Note: the PDK is modified. The flow below ran on IHP SG13G2 with a modified .lib file, in which the cells' delays, pin capacitances and power were randomly rescaled. The results are therefore not those of the original IHP SG13G2. The other PDK files (.lef, .gds, wire RC) are unchanged.

### src/rtl/nx_constants.sv
`default_nettype none
// +----------------------------------------------------------------------------+
// | Module   : nx_constants                                                    |
// | Brief    : Direction encoding shared by the stream arbiter and distributor |
// | Revision : 1.0 - initial release                                           |
// +----------------------------------------------------------------------------+
package nx_constants;

   typedef logic [1:0] direction_t;

   localparam direction_t DIRX_NORTH = 2'd0;
   localparam direction_t DIRX_EAST  = 2'd1;
   localparam direction_t DIRX_SOUTH = 2'd2;
   localparam direction_t DIRX_WEST  = 2'd3;

   localparam int unsigned NUM_DIRS = 4;

   // Next direction in the cyclic N,E,S,W order; wraps naturally in 2 bits.
   function automatic direction_t dir_next(input direction_t d);
      return d + direction_t'(1);
   endfunction

endpackage
`default_nettype wire

### src/rtl/nx_rr_select.sv
`default_nettype none
// +----------------------------------------------------------------------------+
// | Module   : nx_rr_select                                                    |
// | Brief    : Combinational 4-way round-robin picker (search from last + 1)   |
// | Revision : 1.0 - initial release                                           |
// +----------------------------------------------------------------------------+
module nx_rr_select
   import nx_constants::*;
(
   input  logic [3:0] i_req,
   input  direction_t i_last,
   output logic [3:0] o_grant,
   output direction_t o_winner,
   output logic       o_any
);

   direction_t w_idx;
   logic       w_found;

   // The last-served direction is visited last, giving it the lowest priority.
   always_comb begin
      o_winner = i_last;
      w_found  = 1'b0;
      w_idx    = i_last;
      for (int k = 1; k <= 4; k++) begin
         w_idx = i_last + direction_t'(k);
         if (!w_found && i_req[w_idx]) begin
            w_found  = 1'b1;
            o_winner = w_idx;
         end
      end
   end

   assign o_any   = |i_req;
   assign o_grant = o_any ? (4'b0001 << o_winner) : 4'b0000;

endmodule
`default_nettype wire

### src/rtl/nx_stream_arbiter.sv
`default_nettype none
// +----------------------------------------------------------------------------+
// | Module   : nx_stream_arbiter                                               |
// | Brief    : Round-robin merge of N/E/S/W streams into one registered slot   |
// | Revision : 1.0 - initial release                                           |
// +----------------------------------------------------------------------------+
module nx_stream_arbiter
   import nx_constants::*;
#(
   parameter int STREAM_WIDTH = 32
) (
   input  logic                    clk_i,
   input  logic                    rst_i,

   input  logic [STREAM_WIDTH-1:0] north_data_i,
   input  logic                    north_valid_i,
   output logic                    north_ready_o,

   input  logic [STREAM_WIDTH-1:0] east_data_i,
   input  logic                    east_valid_i,
   output logic                    east_ready_o,

   input  logic [STREAM_WIDTH-1:0] south_data_i,
   input  logic                    south_valid_i,
   output logic                    south_ready_o,

   input  logic [STREAM_WIDTH-1:0] west_data_i,
   input  logic                    west_valid_i,
   output logic                    west_ready_o,

   output logic [STREAM_WIDTH-1:0] arb_data_o,
   output direction_t              arb_dir_o,
   output logic                    arb_valid_o,
   input  logic                    arb_ready_i
);

   logic [STREAM_WIDTH-1:0] r_data;
   direction_t              r_dir;
   logic                    r_valid;
   direction_t              r_last;

   logic [3:0]              w_req;
   logic [3:0]              w_grant;
   direction_t              w_winner;
   logic                    w_any;
   logic                    w_can_accept;
   logic                    w_accept;
   logic [STREAM_WIDTH-1:0] w_win_data;

   assign w_req = {west_valid_i, south_valid_i, east_valid_i, north_valid_i};

   nx_rr_select u_rr_select (
      .i_req    (w_req),
      .i_last   (r_last),
      .o_grant  (w_grant),
      .o_winner (w_winner),
      .o_any    (w_any)
   );

   // Draining the slot in the same cycle frees it, so a refill needs no bubble.
   assign w_can_accept = !r_valid || arb_ready_i;
   assign w_accept     = w_any && w_can_accept;

   assign north_ready_o = w_grant[DIRX_NORTH] && w_can_accept && !rst_i;
   assign east_ready_o  = w_grant[DIRX_EAST]  && w_can_accept && !rst_i;
   assign south_ready_o = w_grant[DIRX_SOUTH] && w_can_accept && !rst_i;
   assign west_ready_o  = w_grant[DIRX_WEST]  && w_can_accept && !rst_i;

   always_comb begin
      w_win_data = north_data_i;
      case (w_winner)
         DIRX_NORTH: w_win_data = north_data_i;
         DIRX_EAST:  w_win_data = east_data_i;
         DIRX_SOUTH: w_win_data = south_data_i;
         DIRX_WEST:  w_win_data = west_data_i;
         default:    w_win_data = north_data_i;
      endcase
   end

   // Pointer starts at west so north wins the first arbitration after reset.
   always_ff @(posedge clk_i or posedge rst_i) begin
      if (rst_i) begin
         r_valid <= 1'b0;
         r_data  <= '0;
         r_dir   <= DIRX_NORTH;
         r_last  <= DIRX_WEST;
      end else if (w_accept) begin
         r_valid <= 1'b1;
         r_data  <= w_win_data;
         r_dir   <= w_winner;
         r_last  <= w_winner;
      end else if (arb_ready_i) begin
         r_valid <= 1'b0;
      end
   end

   assign arb_data_o  = r_data;
   assign arb_dir_o   = r_dir;
   assign arb_valid_o = r_valid;

endmodule
`default_nettype wire

### config.mk
export PLATFORM = ihp-sg13g2
export DESIGN_NAME = nx_stream_arbiter
export DESIGN_NICKNAME = d
export VERILOG_FILES = /design/src/rtl/nx_constants.sv /design/src/rtl/nx_rr_select.sv /design/src/rtl/nx_stream_arbiter.sv
export SDC_FILE = /design/constraint.sdc
export NUM_CORES = 1
export LEC_CHECK = 0
export CORE_AREA = 18 18 102 105
export DETAILED_ROUTE_END_ITERATION = 8
export DIE_AREA = 0 0 120 123
export DONT_BUFFER_PORTS = 1
export LIB_FILES = /design/modified/sg13g2_stdcell_typ_1p20V_25C.lib
export PLACE_DENSITY = 0.83
export SYNTH_ARGS = -nofsm -noshare
export SYNTH_HDL_FRONTEND = slang
export SYNTH_SLANG_ARGS = --single-unit
### constraint.sdc
create_clock -name clk_i -period 1.2 [get_ports clk_i]
set_input_delay 0.24 -clock clk_i [delete_from_list [all_inputs] [get_ports clk_i]]
set_output_delay 0.24 -clock clk_i [all_outputs]
set_load 0.005 [all_outputs]
### ihp-sg13g2_excerpts/config.mk
# Some lines of ihp-sg13g2/config.mk
# The design's config.mk overrides what is set with ?=.
export DONT_USE_CELLS += \
sg13g2_lgcp_1 \
sg13g2_sighold \
sg13g2_slgcp_1 \
sg13g2_dfrbp_2
export IO_PLACER_V ?= Metal2
export IO_PLACER_H ?= Metal3
export CORE_MARGIN ?= 17.5
export PLACE_DENSITY ?= 0.65
export MIN_ROUTING_LAYER    ?= Metal2
export MAX_ROUTING_LAYER    ?= Metal5
### ihp-sg13g2_excerpts/tech.lef
# Some lines of ihp-sg13g2/lef/sg13g2_tech.lef
LAYER Metal1
  TYPE ROUTING ;
  DIRECTION HORIZONTAL ;
  PITCH 0.42 ;
  WIDTH 0.16 ;
END Metal1
LAYER Metal2
  TYPE ROUTING ;
  DIRECTION VERTICAL ;
  PITCH 0.48 ;
  WIDTH 0.20 ;
END Metal2
LAYER Metal3
  TYPE ROUTING ;
  DIRECTION HORIZONTAL ;
  PITCH 0.42 ;
  WIDTH 0.20 ;
END Metal3
LAYER Metal4
  TYPE ROUTING ;
  DIRECTION VERTICAL ;
  PITCH 0.48 ;
  WIDTH 0.20 ;
END Metal4
LAYER Metal5
  TYPE ROUTING ;
  DIRECTION HORIZONTAL ;
  PITCH 0.42 ;
  WIDTH 0.20 ;
END Metal5
# Some lines of ihp-sg13g2/lef/sg13g2_stdcell.lef
SITE CoreSite
  CLASS CORE ;
  SIZE 0.48 BY 3.78 ;
END CoreSite
### ihp-sg13g2_excerpts/setRC.tcl
# Some lines of ihp-sg13g2/setRC.tcl
# kohm/um and pF/um, for estimates until the routed wires are extracted.
set_layer_rc -layer Metal2 -resistance 2.53519E-03 -capacitance 1.69121E-04
set_layer_rc -layer Metal3 -resistance 1.54329E-03 -capacitance 1.82832E-04
set_layer_rc -layer Metal4 -resistance 6.31424E-04 -capacitance 1.66454E-04
set_layer_rc -layer Metal5 -resistance 6.84051E-04 -capacitance 8.57431E-05
set_wire_rc -signal -resistance 2.07259E-03 -capacitance 1.73072E-04
set_wire_rc -clock -resistance 2.48603E-03 -capacitance 1.44812E-04
### ihp-sg13g2_excerpts/modified/cells.lib
/* Modified .lib (not the original IHP SG13G2 values) */
/* An excerpt, not the whole library; the values are the modified ones that the flow read. Cells:
   for some kinds of gate, the type with the most instances after synthesis of the first run. Some
   cells of the worst setup path after synthesis of the first run are included. Some of that path's
   arcs have their delay table, with only the index points near the path's slews and loads. Of an
   arc's conditions, only those that set its delay on the path are kept. Further tables are
   examples, with their first few index points only. Other cells, attributes and tables are omitted.
   */
/* /design/modified/sg13g2_stdcell_typ_1p20V_25C.lib (modified) */
library (sg13g2_stdcell_typ_1p20V_25C) {
  delay_model : table_lookup;
  capacitive_load_unit (1,pf);
  leakage_power_unit : "1pW";
  time_unit : "1ns";
  voltage_unit : "1V";
  nom_voltage : 1.2;
  power_lut_template (POWER_7x7ds1) {
    variable_1 : input_transition_time;
    variable_2 : total_output_net_capacitance;
  }
  lu_table_template (TIMING_DELAY_7x7ds1) {
    variable_1 : input_net_transition;
    variable_2 : total_output_net_capacitance;
  }
  power_lut_template (passive_POWER_7x1ds1) {
    variable_1 : input_transition_time;
  }
  cell (sg13g2_a21o_1) {
    area : 12.7008;
    pin (X) {
      direction : "output";
      function : "((A1*A2)+B1)";
      timing () {
        related_pin : "A2";
        timing_sense : positive_unate;
        timing_type : combinational;
        when : "!B1";
        cell_fall (TIMING_DELAY_7x7ds1) {
          index_1 ("0.0186, 0.0966, 0.174");
          index_2 ("0.001, 0.0234");
          values ( \
            "0.0784313, 0.128726", \
            "0.102807, 0.153615", \
            "0.119771, 0.171652" \
          );
        }
      }
    }
    pin (A1) {
      direction : "input";
      capacitance : 0.00296216;
    }
    pin (A2) {
      direction : "input";
      capacitance : 0.00306;
    }
    pin (B1) {
      direction : "input";
      capacitance : 0.00286848;
    }
  }
  cell (sg13g2_a22oi_1) {
    area : 10.8486;
    cell_leakage_power : 104.149;
    pin (Y) {
      direction : "output";
      function : "!((A1*A2)+(B1*B2))";
      internal_power () {
        related_pin : "B2";
        rise_power (POWER_7x7ds1) {
          index_1 ("0.0186, 0.0966");
          index_2 ("0.001, 0.0234, 0.039");
          values ( \
            "0.00194371, 0.00212725, 0.00211839", \
            "0.0017448, 0.00195741, 0.00200279" \
          );
        }
      }
    }
    pin (A1) {
      direction : "input";
      capacitance : 0.00338293;
    }
    pin (A2) {
      direction : "input";
      capacitance : 0.0033743;
    }
    pin (B1) {
      direction : "input";
      capacitance : 0.00331128;
    }
    pin (B2) {
      direction : "input";
      capacitance : 0.00328678;
    }
  }
  cell (sg13g2_and2_1) {
    area : 9.072;
    cell_leakage_power : 177.517;
    pin (X) {
      direction : "output";
      function : "(A*B)";
      timing () {
        related_pin : "A";
        timing_sense : positive_unate;
        timing_type : combinational;
        cell_rise (TIMING_DELAY_7x7ds1) {
          index_1 ("0.0966, 0.174, 0.3294");
          index_2 ("0.001, 0.0234");
          values ( \
            "0.0817444, 0.139643", \
            "0.0992771, 0.157862", \
            "0.124057, 0.185063" \
          );
        }
      }
      timing () {
        related_pin : "B";
        timing_sense : positive_unate;
        timing_type : combinational;
        cell_fall (TIMING_DELAY_7x7ds1) {
          index_1 ("0.0186, 0.0966");
          index_2 ("0.001, 0.0234");
          values ( \
            "0.0509992, 0.0979109", \
            "0.0808137, 0.128664" \
          );
        }
      }
    }
    pin (A) {
      direction : "input";
      capacitance : 0.00274596;
    }
    pin (B) {
      direction : "input";
      capacitance : 0.00273901;
    }
  }
  cell (sg13g2_buf_1) {
    area : 7.2576;
    cell_leakage_power : 126.865;
    pin (X) {
      direction : "output";
      function : "A";
    }
    pin (A) {
      direction : "input";
      capacitance : 0.00262553;
    }
  }
  cell (sg13g2_buf_4) {
    area : 14.5152;
    pin (X) {
      direction : "output";
      function : "A";
      timing () {
        related_pin : "A";
        timing_sense : positive_unate;
        timing_type : combinational;
        cell_fall (TIMING_DELAY_7x7ds1) {
          index_1 ("0.0186, 0.0966");
          index_2 ("0.001, 0.0936, 0.156");
          values ( \
            "0.0343445, 0.0696553, 0.0891325", \
            "0.0549148, 0.0907803, 0.110344" \
          );
        }
      }
    }
    pin (A) {
      direction : "input";
      capacitance : 0.00429449;
    }
  }
  cell (sg13g2_dfrbpq_1) {
    area : 48.9888;
    cell_leakage_power : 510.516;
    pin (Q) {
      direction : "output";
      function : "IQ";
      timing () {
        related_pin : "CLK";
        timing_sense : non_unate;
        timing_type : rising_edge;
        cell_rise (TIMING_DELAY_7x7ds1) {
          index_1 ("0.0186, 0.0966");
          index_2 ("0.001, 0.0234");
          values ( \
            "0.134428, 0.190538", \
            "0.166739, 0.223344" \
          );
        }
      }
    }
    pin (CLK) {
      direction : "input";
      capacitance : 0.00282507;
      internal_power () {
        rise_power (passive_POWER_7x1ds1) {
          index_1 ("0.0186, 0.0966");
          values ( \
            "0.00695948, 0.00671611" \
          );
        }
      }
    }
    pin (D) {
      direction : "input";
      capacitance : 0.00144801;
    }
    pin (RESET_B) {
      direction : "input";
      capacitance : 0.00518839;
    }
    ff (IQ,IQN) {
      clear : "RESET_B'";
      clocked_on : "CLK";
      next_state : "D";
    }
  }
  cell (sg13g2_inv_1) {
    area : 5.4432;
    cell_leakage_power : 61.7431;
    pin (Y) {
      direction : "output";
      function : "!(A)";
      timing () {
        related_pin : "A";
        timing_sense : negative_unate;
        timing_type : combinational;
        cell_rise (TIMING_DELAY_7x7ds1) {
          index_1 ("0.0186, 0.0966, 0.174");
          index_2 ("0.001, 0.0234");
          values ( \
            "0.0154235, 0.0636727", \
            "0.0298751, 0.0955342", \
            "0.0370945, 0.120773" \
          );
        }
      }
    }
    pin (A) {
      direction : "input";
      capacitance : 0.00249468;
    }
  }
  cell (sg13g2_mux2_1) {
    area : 18.144;
    cell_leakage_power : 325.167;
    pin (X) {
      direction : "output";
      function : "(!S*A0)+(S*A1)";
      timing () {
        related_pin : "A0";
        timing_sense : positive_unate;
        timing_type : combinational;
        cell_rise (TIMING_DELAY_7x7ds1) {
          index_1 ("0.0186, 0.0966, 0.174");
          index_2 ("0.001, 0.0234, 0.039");
          values ( \
            "0.055989, 0.106037, 0.137495", \
            "0.081157, 0.13144, 0.162967", \
            "0.0982836, 0.1492, 0.180828" \
          );
        }
      }
      internal_power () {
        related_pin : "S";
        rise_power (POWER_7x7ds1) {
          index_1 ("0.0186, 0.0966, 0.174");
          index_2 ("0.001, 0.0234, 0.039");
          values ( \
            "0.00880447, 0.00917365, 0.00920032", \
            "0.00871587, 0.00906633, 0.00912298", \
            "0.0086856, 0.00896739, 0.00902714" \
          );
        }
      }
    }
    pin (A0) {
      direction : "input";
      capacitance : 0.00264152;
    }
    pin (A1) {
      direction : "input";
      capacitance : 0.00274038;
    }
    pin (S) {
      direction : "input";
      capacitance : 0.00479779;
    }
  }
  cell (sg13g2_nand2_1) {
    area : 7.2576;
    cell_leakage_power : 82.0581;
    pin (Y) {
      direction : "output";
      function : "!(A*B)";
      timing () {
        related_pin : "A";
        timing_sense : negative_unate;
        timing_type : combinational;
        cell_rise (TIMING_DELAY_7x7ds1) {
          index_1 ("0.0186, 0.0966");
          index_2 ("0.001, 0.0234");
          values ( \
            "0.0181744, 0.0694882", \
            "0.0349645, 0.10361" \
          );
        }
      }
    }
    pin (A) {
      direction : "input";
      capacitance : 0.0024819;
    }
    pin (B) {
      direction : "input";
      capacitance : 0.00256118;
    }
  }
  cell (sg13g2_nor2_2) {
    area : 10.8864;
    pin (Y) {
      direction : "output";
      function : "!(A+B)";
      timing () {
        related_pin : "B";
        timing_sense : negative_unate;
        timing_type : combinational;
        cell_rise (TIMING_DELAY_7x7ds1) {
          index_1 ("0.0186, 0.0966");
          index_2 ("0.0234, 0.039");
          values ( \
            "0.0744879, 0.108731", \
            "0.0999315, 0.134944" \
          );
        }
      }
    }
    pin (A) {
      direction : "input";
      capacitance : 0.00731218;
    }
    pin (B) {
      direction : "input";
      capacitance : 0.00706144;
    }
  }
  cell (sg13g2_nor2b_1) {
    area : 9.072;
    cell_leakage_power : 117.232;
    pin (Y) {
      direction : "output";
      function : "!(A+!B_N)";
    }
    pin (A) {
      direction : "input";
      capacitance : 0.00368358;
    }
    pin (B_N) {
      direction : "input";
      capacitance : 0.00285507;
    }
  }
  cell (sg13g2_o21ai_1) {
    area : 9.072;
    cell_leakage_power : 92.4472;
    pin (Y) {
      direction : "output";
      function : "!((A1+A2)*B1)";
      timing () {
        related_pin : "A1";
        timing_sense : negative_unate;
        timing_type : combinational;
        cell_rise (TIMING_DELAY_7x7ds1) {
          index_1 ("0.0186, 0.0966");
          index_2 ("0.001, 0.0234");
          values ( \
            "0.0641678, 0.214682", \
            "0.0915344, 0.245791" \
          );
        }
      }
    }
    pin (A1) {
      direction : "input";
      capacitance : 0.00370871;
    }
    pin (A2) {
      direction : "input";
      capacitance : 0.00367466;
    }
    pin (B1) {
      direction : "input";
      capacitance : 0.00353059;
    }
  }
  cell (sg13g2_or2_1) {
    area : 9.072;
    cell_leakage_power : 80.4265;
    pin (X) {
      direction : "output";
      function : "(A+B)";
      timing () {
        related_pin : "A";
        timing_sense : positive_unate;
        timing_type : combinational;
        cell_fall (TIMING_DELAY_7x7ds1) {
          index_1 ("0.0186, 0.0966");
          index_2 ("0.001, 0.0234");
          values ( \
            "0.0806736, 0.136917", \
            "0.106217, 0.163175" \
          );
        }
      }
    }
    pin (A) {
      direction : "input";
      capacitance : 0.00259219;
    }
    pin (B) {
      direction : "input";
      capacitance : 0.00241198;
    }
  }
}
Results with the modified .lib:
# --- Cells and area after synthesis of the first run, for the excerpt's cell types ---
synth_cell_usage:
  columns: ["cell_type", "n", "area_um2"]
  rows:
  - ["a22oi_1", 62, 672.6]
  - ["dfrbpq_1", 37, 1812.6]
  - ["o21ai_1", 36, 326.6]
  - ["mux2_1", 35, 635.0]
  - ["buf_1", 10, 72.6]
  - ["and2_1", 6, 54.4]
  - ["nor2b_1", 5, 45.4]
  - ["or2_1", 4, 36.3]
  - ["nand2_1", 4, 29.0]
  - ["a21o_1", 3, 38.1]
  - ["inv_1", 3, 16.3]
  - ["buf_4", 2, 29.0]
  - ["nor2_2", 1, 10.9]
  - ["types not in the excerpt (9)", 28, 326.6]
  - ["all cells", 236, 4105.5]

# --- Worst setup path after synthesis of the first run, arc by arc ---
# No wires, ideal clock.
synth_launch:
  path_kind: "input-to-output"
  input_arrival_ns: 0.2400
synth_path_arcs:
  columns: ["cell_type", "arc", "edge_in_out", "input_transition_ns", "fanout", "output_load_pF", "arc_delay_ns"]
  rows:
  - ["and2_1", "B->X", "fall->fall", 0.0000, 1, 0.0030, 0.0481]
  - ["a21o_1", "A2->X", "fall->fall", 0.0187, 2, 0.0065, 0.0907]
  - ["or2_1", "A->X", "fall->fall", 0.0294, 1, 0.0041, 0.0920]
  - ["buf_4", "A->X", "fall->fall", 0.0272, 7, 0.0504, 0.0555]
  - ["nor2_2", "B->Y", "fall->rise", 0.0289, 10, 0.0339, 0.1010]
  - ["and2_1", "A->X", "rise->rise", 0.1169, 1, 0.0050, 0.0967]
synth_path_end:
  arrival_time_ns: 0.7240
  required_ns: 0.9600
  slack_ns: 0.2360

Results with the modified .lib:
==> results of run 1 <==
[per-layer routing]
| metal | wire (um) | track usage [%] | vias up |
|---|---|---|---|
| Metal1 | - | - | 1011 |
| Metal2 | 6250 | 27.4 | 992 |
| Metal3 | 4670 | 14.7 | 68 |
| Metal4 | 328 | 0 | 2 |
| Metal5 | 21 | 0 | - |
[flip-flops by register name (all words and copies together) (netlist names)]
signal	cells
arb_data_o	32
arb_valid_o	1
arb_dir_o	2
r_last	2
[area by class of cell]
type / instances / area [um2]
Fill cell: 361 / 2550
Multi-Input combinational cell: 174 / 2020
Sequential cell: 37 / 1810
Timing Repair Buffer: 46 / 392
Clock buffer: 12 / 158
Inverter: 3 / 16.3
[where the power goes]
part	internal, mW	switching (mW)
Sequential	1.38	0.211
Clock	0.311	0.285
Combinational	0.464	0.571
[final timing paths]
| check | end | cells after the start | slack [ns] | startpoint |
|---|---|---|---|---|
| worst max register to register | arb_data_o[9] | 9 | 0.10 | r_last[1] |
| worst min-delay path | arb_valid_o | 2 | 0.23 | west_valid_i |
| worst min register to register | arb_dir_o[0] | 2 | 0.24 | arb_dir_o[0] |
| max in group asynchronous | arb_data_o[12] | 3 | 0.62 | rst_i |
| worst max-delay path | north_ready_o | 4 | 0.09 | r_last[1] |
| min in group asynchronous | r_last[0] | 1 | 0.36 | rst_i |
[worst reg2reg max path, stage by stage, from the launching register on]
cell and delay [ns]:
dfrbpq_1 0.17, buf_1 0.07, nor3_1 0.13, a21o_1 0.09, or2_1 0.11, buf_8 0.06
buf_1 0.10, mux2_1 0.13, a22oi_1 0.06, o21ai_1 0.07
[cells by family (layout without fill, tap and decap cells)]
group           Yosys count  after routing  synth area share, %
simple gates             34             34                 7.25
flops                    37             37                 44.2
buf+inv                  25             61                 6.85
compound gates          105            105                 26.3
mux                      35             35                 15.5
[what timing repair did]
item / in CTS / in global routing
resized for setup: 0 / 1
setup buffers: 0 / 3
setup endpoints to repair: 0 / 3
[stage by stage]
step	area, um2	util, %
floorplan	4110	-
global placement	4210	60.7
detailed placement	4210	60.7
CTS	4370	62.9
global route	4390	63.3
finish	4390	63.3
[cells in the mapped netlist]
master	instances	area, um2
nand3_1	1	9.07
nand2_1	4	29.0
buf_1	10	72.6
nor2_1	5	36.3
a21o_1	3	38.1
nor2b_1	5	45.4
and2_1	6	54.4
nand2b_1	2	18.1
buf_4	2	29.0
nor3_1	5	45.4
or2_1	4	36.3
buf_8	5	118
inv_1	3	16.3
dfrbpq_1	37	1810
a221oi_1	1	14.5
a22oi_1	62	673
nand3b_1	1	12.7
buf_2	5	45.4
o21ai_1	36	327
nor2_2	1	10.9
mux2_1	35	635
a21oi_1	3	27.2
==> impl_metrics.toml, run 1 <==
[cts]
cts_hold_buf = 0
cts_max_level = 3
cts_sinks = 37
path_clk_slew_ns = 0.02
cts_tree = "done"
cts.path.max_buffers = 2
clock_latency_ns = 0.12
cts_root_buf = "buf_4"
cts_buffers = 9

[layout]
final_cell_mix = "a22oi_1, buf_1, dfrbpq_1"
layout_commonest_cell = "a22oi_1"
final_cells = 272
nets = 406
drive_above_1_share_pct = 7.72
antenna_cells = 0
synthToLayoutAreaGrowth_pct = 6.98

[grt]
antenna_found_initial = 0
grt_overflow = 0
grt_pass1_vias = 2061
grtUsageTotal_pct = 10.2
grt_pass1_wl_mm = 16.1
grt_max_degree = 9

[critical_path]
worstPathRequired_ns = 0.96
slowest_stage = "dfrbpq_1"
critPathKind = "register to primary output"
endpoint_kind = "primary output"
cp_top_family = "simple AND/OR/NAND/NOR gates"
cp_max_fo = 5
max_stage_delay_ns = 0.18
critPathArrivalTime_ns = 0.87
path_buf_inv = 0
crit_path_start_kind = "register"
path_cells = "mux2_1 -> a221oi_1 -> and2_2 -> and2_1"

[route]
ant_nets = 0
drc = 0
vias = 2073
via_per_inst = 7.62
first_iter_violations = 126
wl_per_cell_um = 41.4
first_pass_iters = 4
drt-total-wl_mm = 11.3

[placed_design]
dp_slack_ns = 0.0896
portBuffers = 0
place.gp.congestion = 0.564
dp_cells = 257
dp_hpwl_mm = 9.51

[synth]
synth_cells = 236
seq_area_frac_synth_pct = 44.2
synth-seq-cells = 37
postSynthAreaPerCell_um2 = 17.4
syn_nets = 371
ys_types = 22
synth.yosys.warnings = 1
synth_area_um2 = 4110

[sta]
fmax_mhz = 904
setup_viol = 0
whs_ns = 0.228
worstMarginPinSlew_ns = 0.315
period_needed_ns = 1.11
fanout_violations = 0
slew_violations = 0
post-route-period-util_pct = 92.2
maxSlewHeadroom_pct = 87.4
hold_viol = 0
rsz0062_at_grt = "false"
finClkSkew_ns = 0.00217
setup_ws_ns = 0.0936
setup_tns_ns = 0

[status]
outcome = "finished, final reports clean"

[floorplan]
pin_count = 174
dieHeight_um = 123
row_count = 22
die_area_um2 = 14800
die_width_um = 120
core-area_um2 = 6950
taps = 0
start_util_pct = 59.1

[min_path]
min_path_type = "primary input to register"

[job]
cap_violations = 0

[power]
leakage_nw = 187
p_per_area_nw_per_um2 = 734
ir_drop_mv = 7.58
total_power_mw = 3.22
Note: power is estimated with default switching activity, not from simulation.
==> run 2, diff against run 1 <==
==> constraint.sdc (replaced) <==
create_clock -name clk_i -period 1.2 [get_ports clk_i]
set_input_delay 0.06 -clock clk_i [delete_from_list [all_inputs] [get_ports clk_i]]
set_output_delay 0.06 -clock clk_i [all_outputs]
set_load 0.005 [all_outputs]
Results with the modified .lib:
==> run 2 against run 1 <==
Largest cell class unchanged. Sequential power is essentially flat. Die area is the same. Worst setup slack gained 0.0081 ns. Routed wire length shrank 0.24%. Largest power group unchanged. Via count shrank 2.5%. Register-to-register slack is essentially flat. First-iteration DRC count shrank 3.2%. Clock skew shrank 0.00066 ns. Sequential cell count is the same. Critical endpoint is now arb_data_o[11].
==> impl_metrics.toml, run 2 (synthesized netlist as in run 1, its figures left out) <==
[critical_path]
critPathKind = "register to register"
critPathArrivalTime_ns = 1.10
worstPathRequired_ns = 1.20
cp_max_fo = 8
crit_path_start_kind = "register"
r2r_cells = 9
endpoint_kind = "register"

[power]
leakage_nw = 184
ir_drop_mv = 5.57
p_per_area_nw_per_um2 = 736
total_power_mw = 3.22

[layout]
final_cell_mix = "a22oi_1, dfrbpq_1, o21ai_1, buf_1, mux2_1"
largest_reg_flops = 32
antenna_cells = 0
layout_commonest_cell = "a22oi_1"
synthToLayoutAreaGrowth_pct = 6.63
drive_above_1_share_pct = 8.82
final_cells = 272
nets = 406

[sta]
post-route-period-util_pct = 91.5
slew_violations = 0
setup_ws_ns = 0.102
rsz0062_at_grt = "false"
fmax_mhz = 910
finClkSkew_ns = 0.00151
fanout_violations = 0
setup_tns_ns = 0
worstMarginPinSlew_ns = 0.200
hold_viol = 0
setup_viol = 0
whs_ns = 0.0520
period_needed_ns = 1.10
maxSlewHeadroom_pct = 92.0

[floorplan]
dieHeight_um = 123
die_width_um = 120
die_area_um2 = 14800
start_util_pct = 59.1
pin_count = 174
row_count = 22
taps = 0
core-area_um2 = 6950

[cts]
cts.path.max_buffers = 2
path_clk_slew_ns = 0.02
cts_max_level = 3
cts_sinks = 37
cts_buffers = 9
clock_latency_ns = 0.12
cts_tree = "done"
cts_root_buf = "buf_4"

[route]
via_per_inst = 7.43
first_iter_violations = 122
vias = 2022
drc = 0
wl_per_cell_um = 41.3
ant_nets = 0
drt-total-wl_mm = 11.2
first_pass_iters = 4

[placed_design]
place.gp.congestion = 0.571
dp_slack_ns = 0.0210
dp_hpwl_mm = 9.40
portBuffers = 0
dp_cells = 258

[grt]
grtUsageTotal_pct = 10.3
antenna_found_initial = 0
grt_pass1_vias = 2092
grt_max_degree = 9
grt_pass1_wl_mm = 16.4
grt_overflow = 0

[job]
cap_violations = 0

[min_path]
worstHoldPathCells = 2
min_path_type = "primary input to register"

[status]
outcome = "finished, final reports clean"
-- run 2: changes by cell type in the layout (fill, tap and decap cells not counted) --
cell | before | now
buf_1 | 39 | 36
nor3_1 | 5 | 4
nor3_2 | 0 | 1
buf_8 | 2 | 1
and2_1 | 5 | 6
buf_2 | 5 | 11
and2_2 | 1 | 0
buf_4 | 12 | 10
-- run 2: layout make-up --
type | count | area [um2]
Inverter | 3 | 16.3
Multi-Input combinational cell | 174 | 2020
Timing Repair Buffer | 46 | 372
Sequential cell | 37 | 1810
Clock buffer | 12 | 158
Fill cell | 376 | 2570
-- run 2: power breakdown --
| group | internal (mW) | total (mW) | switching [mW] |
|---|---|---|---|
| Clock | 0.311 | 0.608 | 0.297 |
| Sequential | 1.38 | 1.60 | 0.216 |
| Combinational | 0.446 | 1.02 | 0.571 |
-- run 2: what timing repair did --
| item | in CTS | in global routing |
|---|---|---|
| setup buffers | 0 | 2 |
| endpoints found under the setup margin | 0 | 17 |
| gates resized for setup | 0 | 3 |
| hold buffers | 0 | 0 |
-- run 2: per-stage QoR --
step / utilization [%] / area [um2]
2_1_floorplan: - / 4110
3_3_place_gp: 60.4 / 4190
3_5_place_dp: 60.4 / 4190
4_1_cts: 62.7 / 4350
5_1_grt: 63.1 / 4380
6_report: 63.1 / 4380
-- run 2: per-layer routing --
metal   global-route usage (%)  part of all wire, %  vias up  wire [um]
Metal5                       0                    0        -          0
Metal4                   0.186                  2.8        0        315
Metal3                    14.6                   40       52       4470
Metal2                    27.6                   57      960       6450
Metal1                       -                    -     1010          -
-- run 2: path summary, 6_finish.rpt --
kind | start | end | slack [ns]
worst max-delay path | r_last[1] | arb_data_o[11] | 0.10
worst min-delay path | west_valid_i | arb_valid_o | 0.05
worst min register to register | arb_dir_o[0] | arb_dir_o[0] | 0.25
min in group asynchronous | rst_i | arb_data_o[25] | 0.12
max in group asynchronous | rst_i | arb_data_o[16] | 0.80
worst max register to register | r_last[1] | arb_data_o[11] | 0.10
-- run 2: worst max-delay path, stage by stage (launching register included) --
cell and delay [ns]:
dfrbpq_1 0.19, buf_1 0.08, nor3_2 0.04, a21o_1 0.10
nor2_1 0.11, and2_1 0.11, buf_1 0.09, buf_1 0.11
a22oi_1 0.07, o21ai_1 0.09
==> run 3, diff against run 2 <==
==> constraint.sdc (replaced) <==
create_clock -name clk_i -period 1.4 [get_ports clk_i]
set_input_delay 0.07 -clock clk_i [delete_from_list [all_inputs] [get_ports clk_i]]
set_output_delay 0.07 -clock clk_i [all_outputs]
set_load 0.005 [all_outputs]
Results with the modified .lib:
==> run 3 against run 2 <==
Sequential share of layout area grew 0.82 points. Clock power shrank 15%. Routed wire length shrank 1.4%. Critical endpoint is now arb_data_o[30]. Total power shrank 16%. Via count shrank 1.2%. Non-clock buffer count shrank 8. Largest power group unchanged. Worst setup slack gained 0.17 ns. Critical path depth is the same. Cell count shrank 2.9%.
==> impl_metrics.toml, run 3 (synthesized netlist as in run 1, its figures left out) <==
[sta]
maxSlewHeadroom_pct = 87.3
setup_ws_ns = 0.268
fanout_violations = 0
worstMarginPinSlew_ns = 0.318
setup_tns_ns = 0
fmax_mhz = 883
rsz0062_at_grt = "false"
slew_violations = 0
hold_viol = 0
period_needed_ns = 1.13
setup_viol = 0
post-route-period-util_pct = 80.9
finClkSkew_ns = 0.00211

[route]
wl_per_cell_um = 42.0
vias = 1997
via_per_inst = 7.56
first_pass_iters = 4
drc = 0
ant_nets = 0
drt-total-wl_mm = 11.1
first_iter_violations = 77

[grt]
grt_pass1_vias = 1997
grtUsageTotal_pct = 10.1
grt_max_degree = 9
use_metal4_pct = 0
antenna_found_initial = 0
grt_pass1_wl_mm = 16.0
metal3_usage_pct = 14.0
grt_busiest_layer = "Metal2"
metal2_usage_pct = 27.8
grt_overflow = 0

[cts]
clock_latency_ns = 0.12
cts_root_buf = "buf_4"
cts_buffers = 9
cts_tree = "done"
cts_hold_buf = 0
cts_setup_buffers = 0
cts_sinks = 37
cts_max_level = 3
path_clk_slew_ns = 0.02
cts.repair.resized = 0
cts.path.max_buffers = 2

[critical_path]
crit_path_start_kind = "register"
endpoint_kind = "register"
max_stage_delay_ns = 0.26
path_buf_inv = 4
path_cells = "buf_1 -> inv_1 -> nor2_1 -> a221oi_1 -> buf_1 -> nor2_1 -> buf_2 -> a22oi_1 -> o21ai_1"
critPathArrivalTime_ns = 1.13
critPathKind = "register to register"
worstPathRequired_ns = 1.40
slowest_stage = "nor2_1"
cp_top_family = "buffers and inverters"
cp_max_fo = 8

[floorplan]
start_util_pct = 59.1
die_area_um2 = 14800
dieHeight_um = 123
row_count = 22
pin_count = 174
taps = 0
die_width_um = 120
core-area_um2 = 6950

[placed_design]
place.gp.congestion = 0.558
dp_slack_ns = 0.276
dp_cells = 252
portBuffers = 0
dp_hpwl_mm = 9.32

[layout]
final_cells = 264
synthToLayoutAreaGrowth_pct = 4.55
antenna_cells = 0
final_cell_mix = "a22oi_1, dfrbpq_1, o21ai_1"
layout_commonest_cell = "a22oi_1"
fin_util_pct = 61.8
drive_above_1_share_pct = 6.44
largest_reg_flops = 32
nets = 398

[power]
leakage_nw = 187
ir_drop_mv = 5.91
total_power_mw = 2.71
p_per_area_nw_per_um2 = 631

[status]
outcome = "finished, final reports clean"

[job]
cap_violations = 0

[min_path]
min_path_type = "primary input to register"
run 3: cell types whose count changed in the layout (fill, tap and decap cells not counted):
cell / before / now
nor3_1: 4 / 5
buf_1: 36 / 34
nor3_2: 1 / 0
buf_4: 10 / 11
buf_2: 11 / 5
buf_8: 1 / 0
run 3: final timing paths:
check	depth (start not counted)	end	slack [ns]	from
max	9	arb_data_o[30]	0.27	r_last[1]
min	2	arb_valid_o	0.05	west_valid_i
max reg2reg	9	arb_data_o[30]	0.27	r_last[1]
min reg2reg	2	arb_dir_o[0]	0.25	arb_dir_o[0]
max in group asynchronous	4	arb_data_o[14]	0.88	rst_i
min in group asynchronous	1	arb_data_o[28]	0.12	rst_i
run 3: cell type report:
type,instances,area (um2)
sequential,37,1810
clock buffer,12,158
timing repair buffer,38,294
fill,387,2650
multi-input combinational,174,2010
inverter,3,16.3
run 3: metal layers:
metal   vias up  routed length [um]
Metal1      990                   -
Metal2      957                6390
Metal3       50                4460
Metal4        0                 231
Metal5        -                   0
run 3: power by group:
group          switching (mW)  internal [mW]
combinational           0.480          0.356
sequential              0.176           1.18
clock                   0.249          0.267
total                   0.905           1.81
run 3: worst reg2reg max path, stage delays in order, from the launching register on:
cell,delay (ns)
dfrbpq_1,0.16
buf_1,0.09
inv_1,0.06
nor2_1,0.07
a221oi_1,0.07
buf_1,0.08
nor2_1,0.26
buf_2,0.13
a22oi_1,0.06
o21ai_1,0.04
run 3: per-stage QoR:
step                      area (um2)  hold WS [ns]
after global placement          4140         0.176
after floorplan                 4110         0.164
after global routing            4290        0.0542
after CTS                       4290        0.0517
final                           4290        0.0530
after detailed placement        4140         0.173
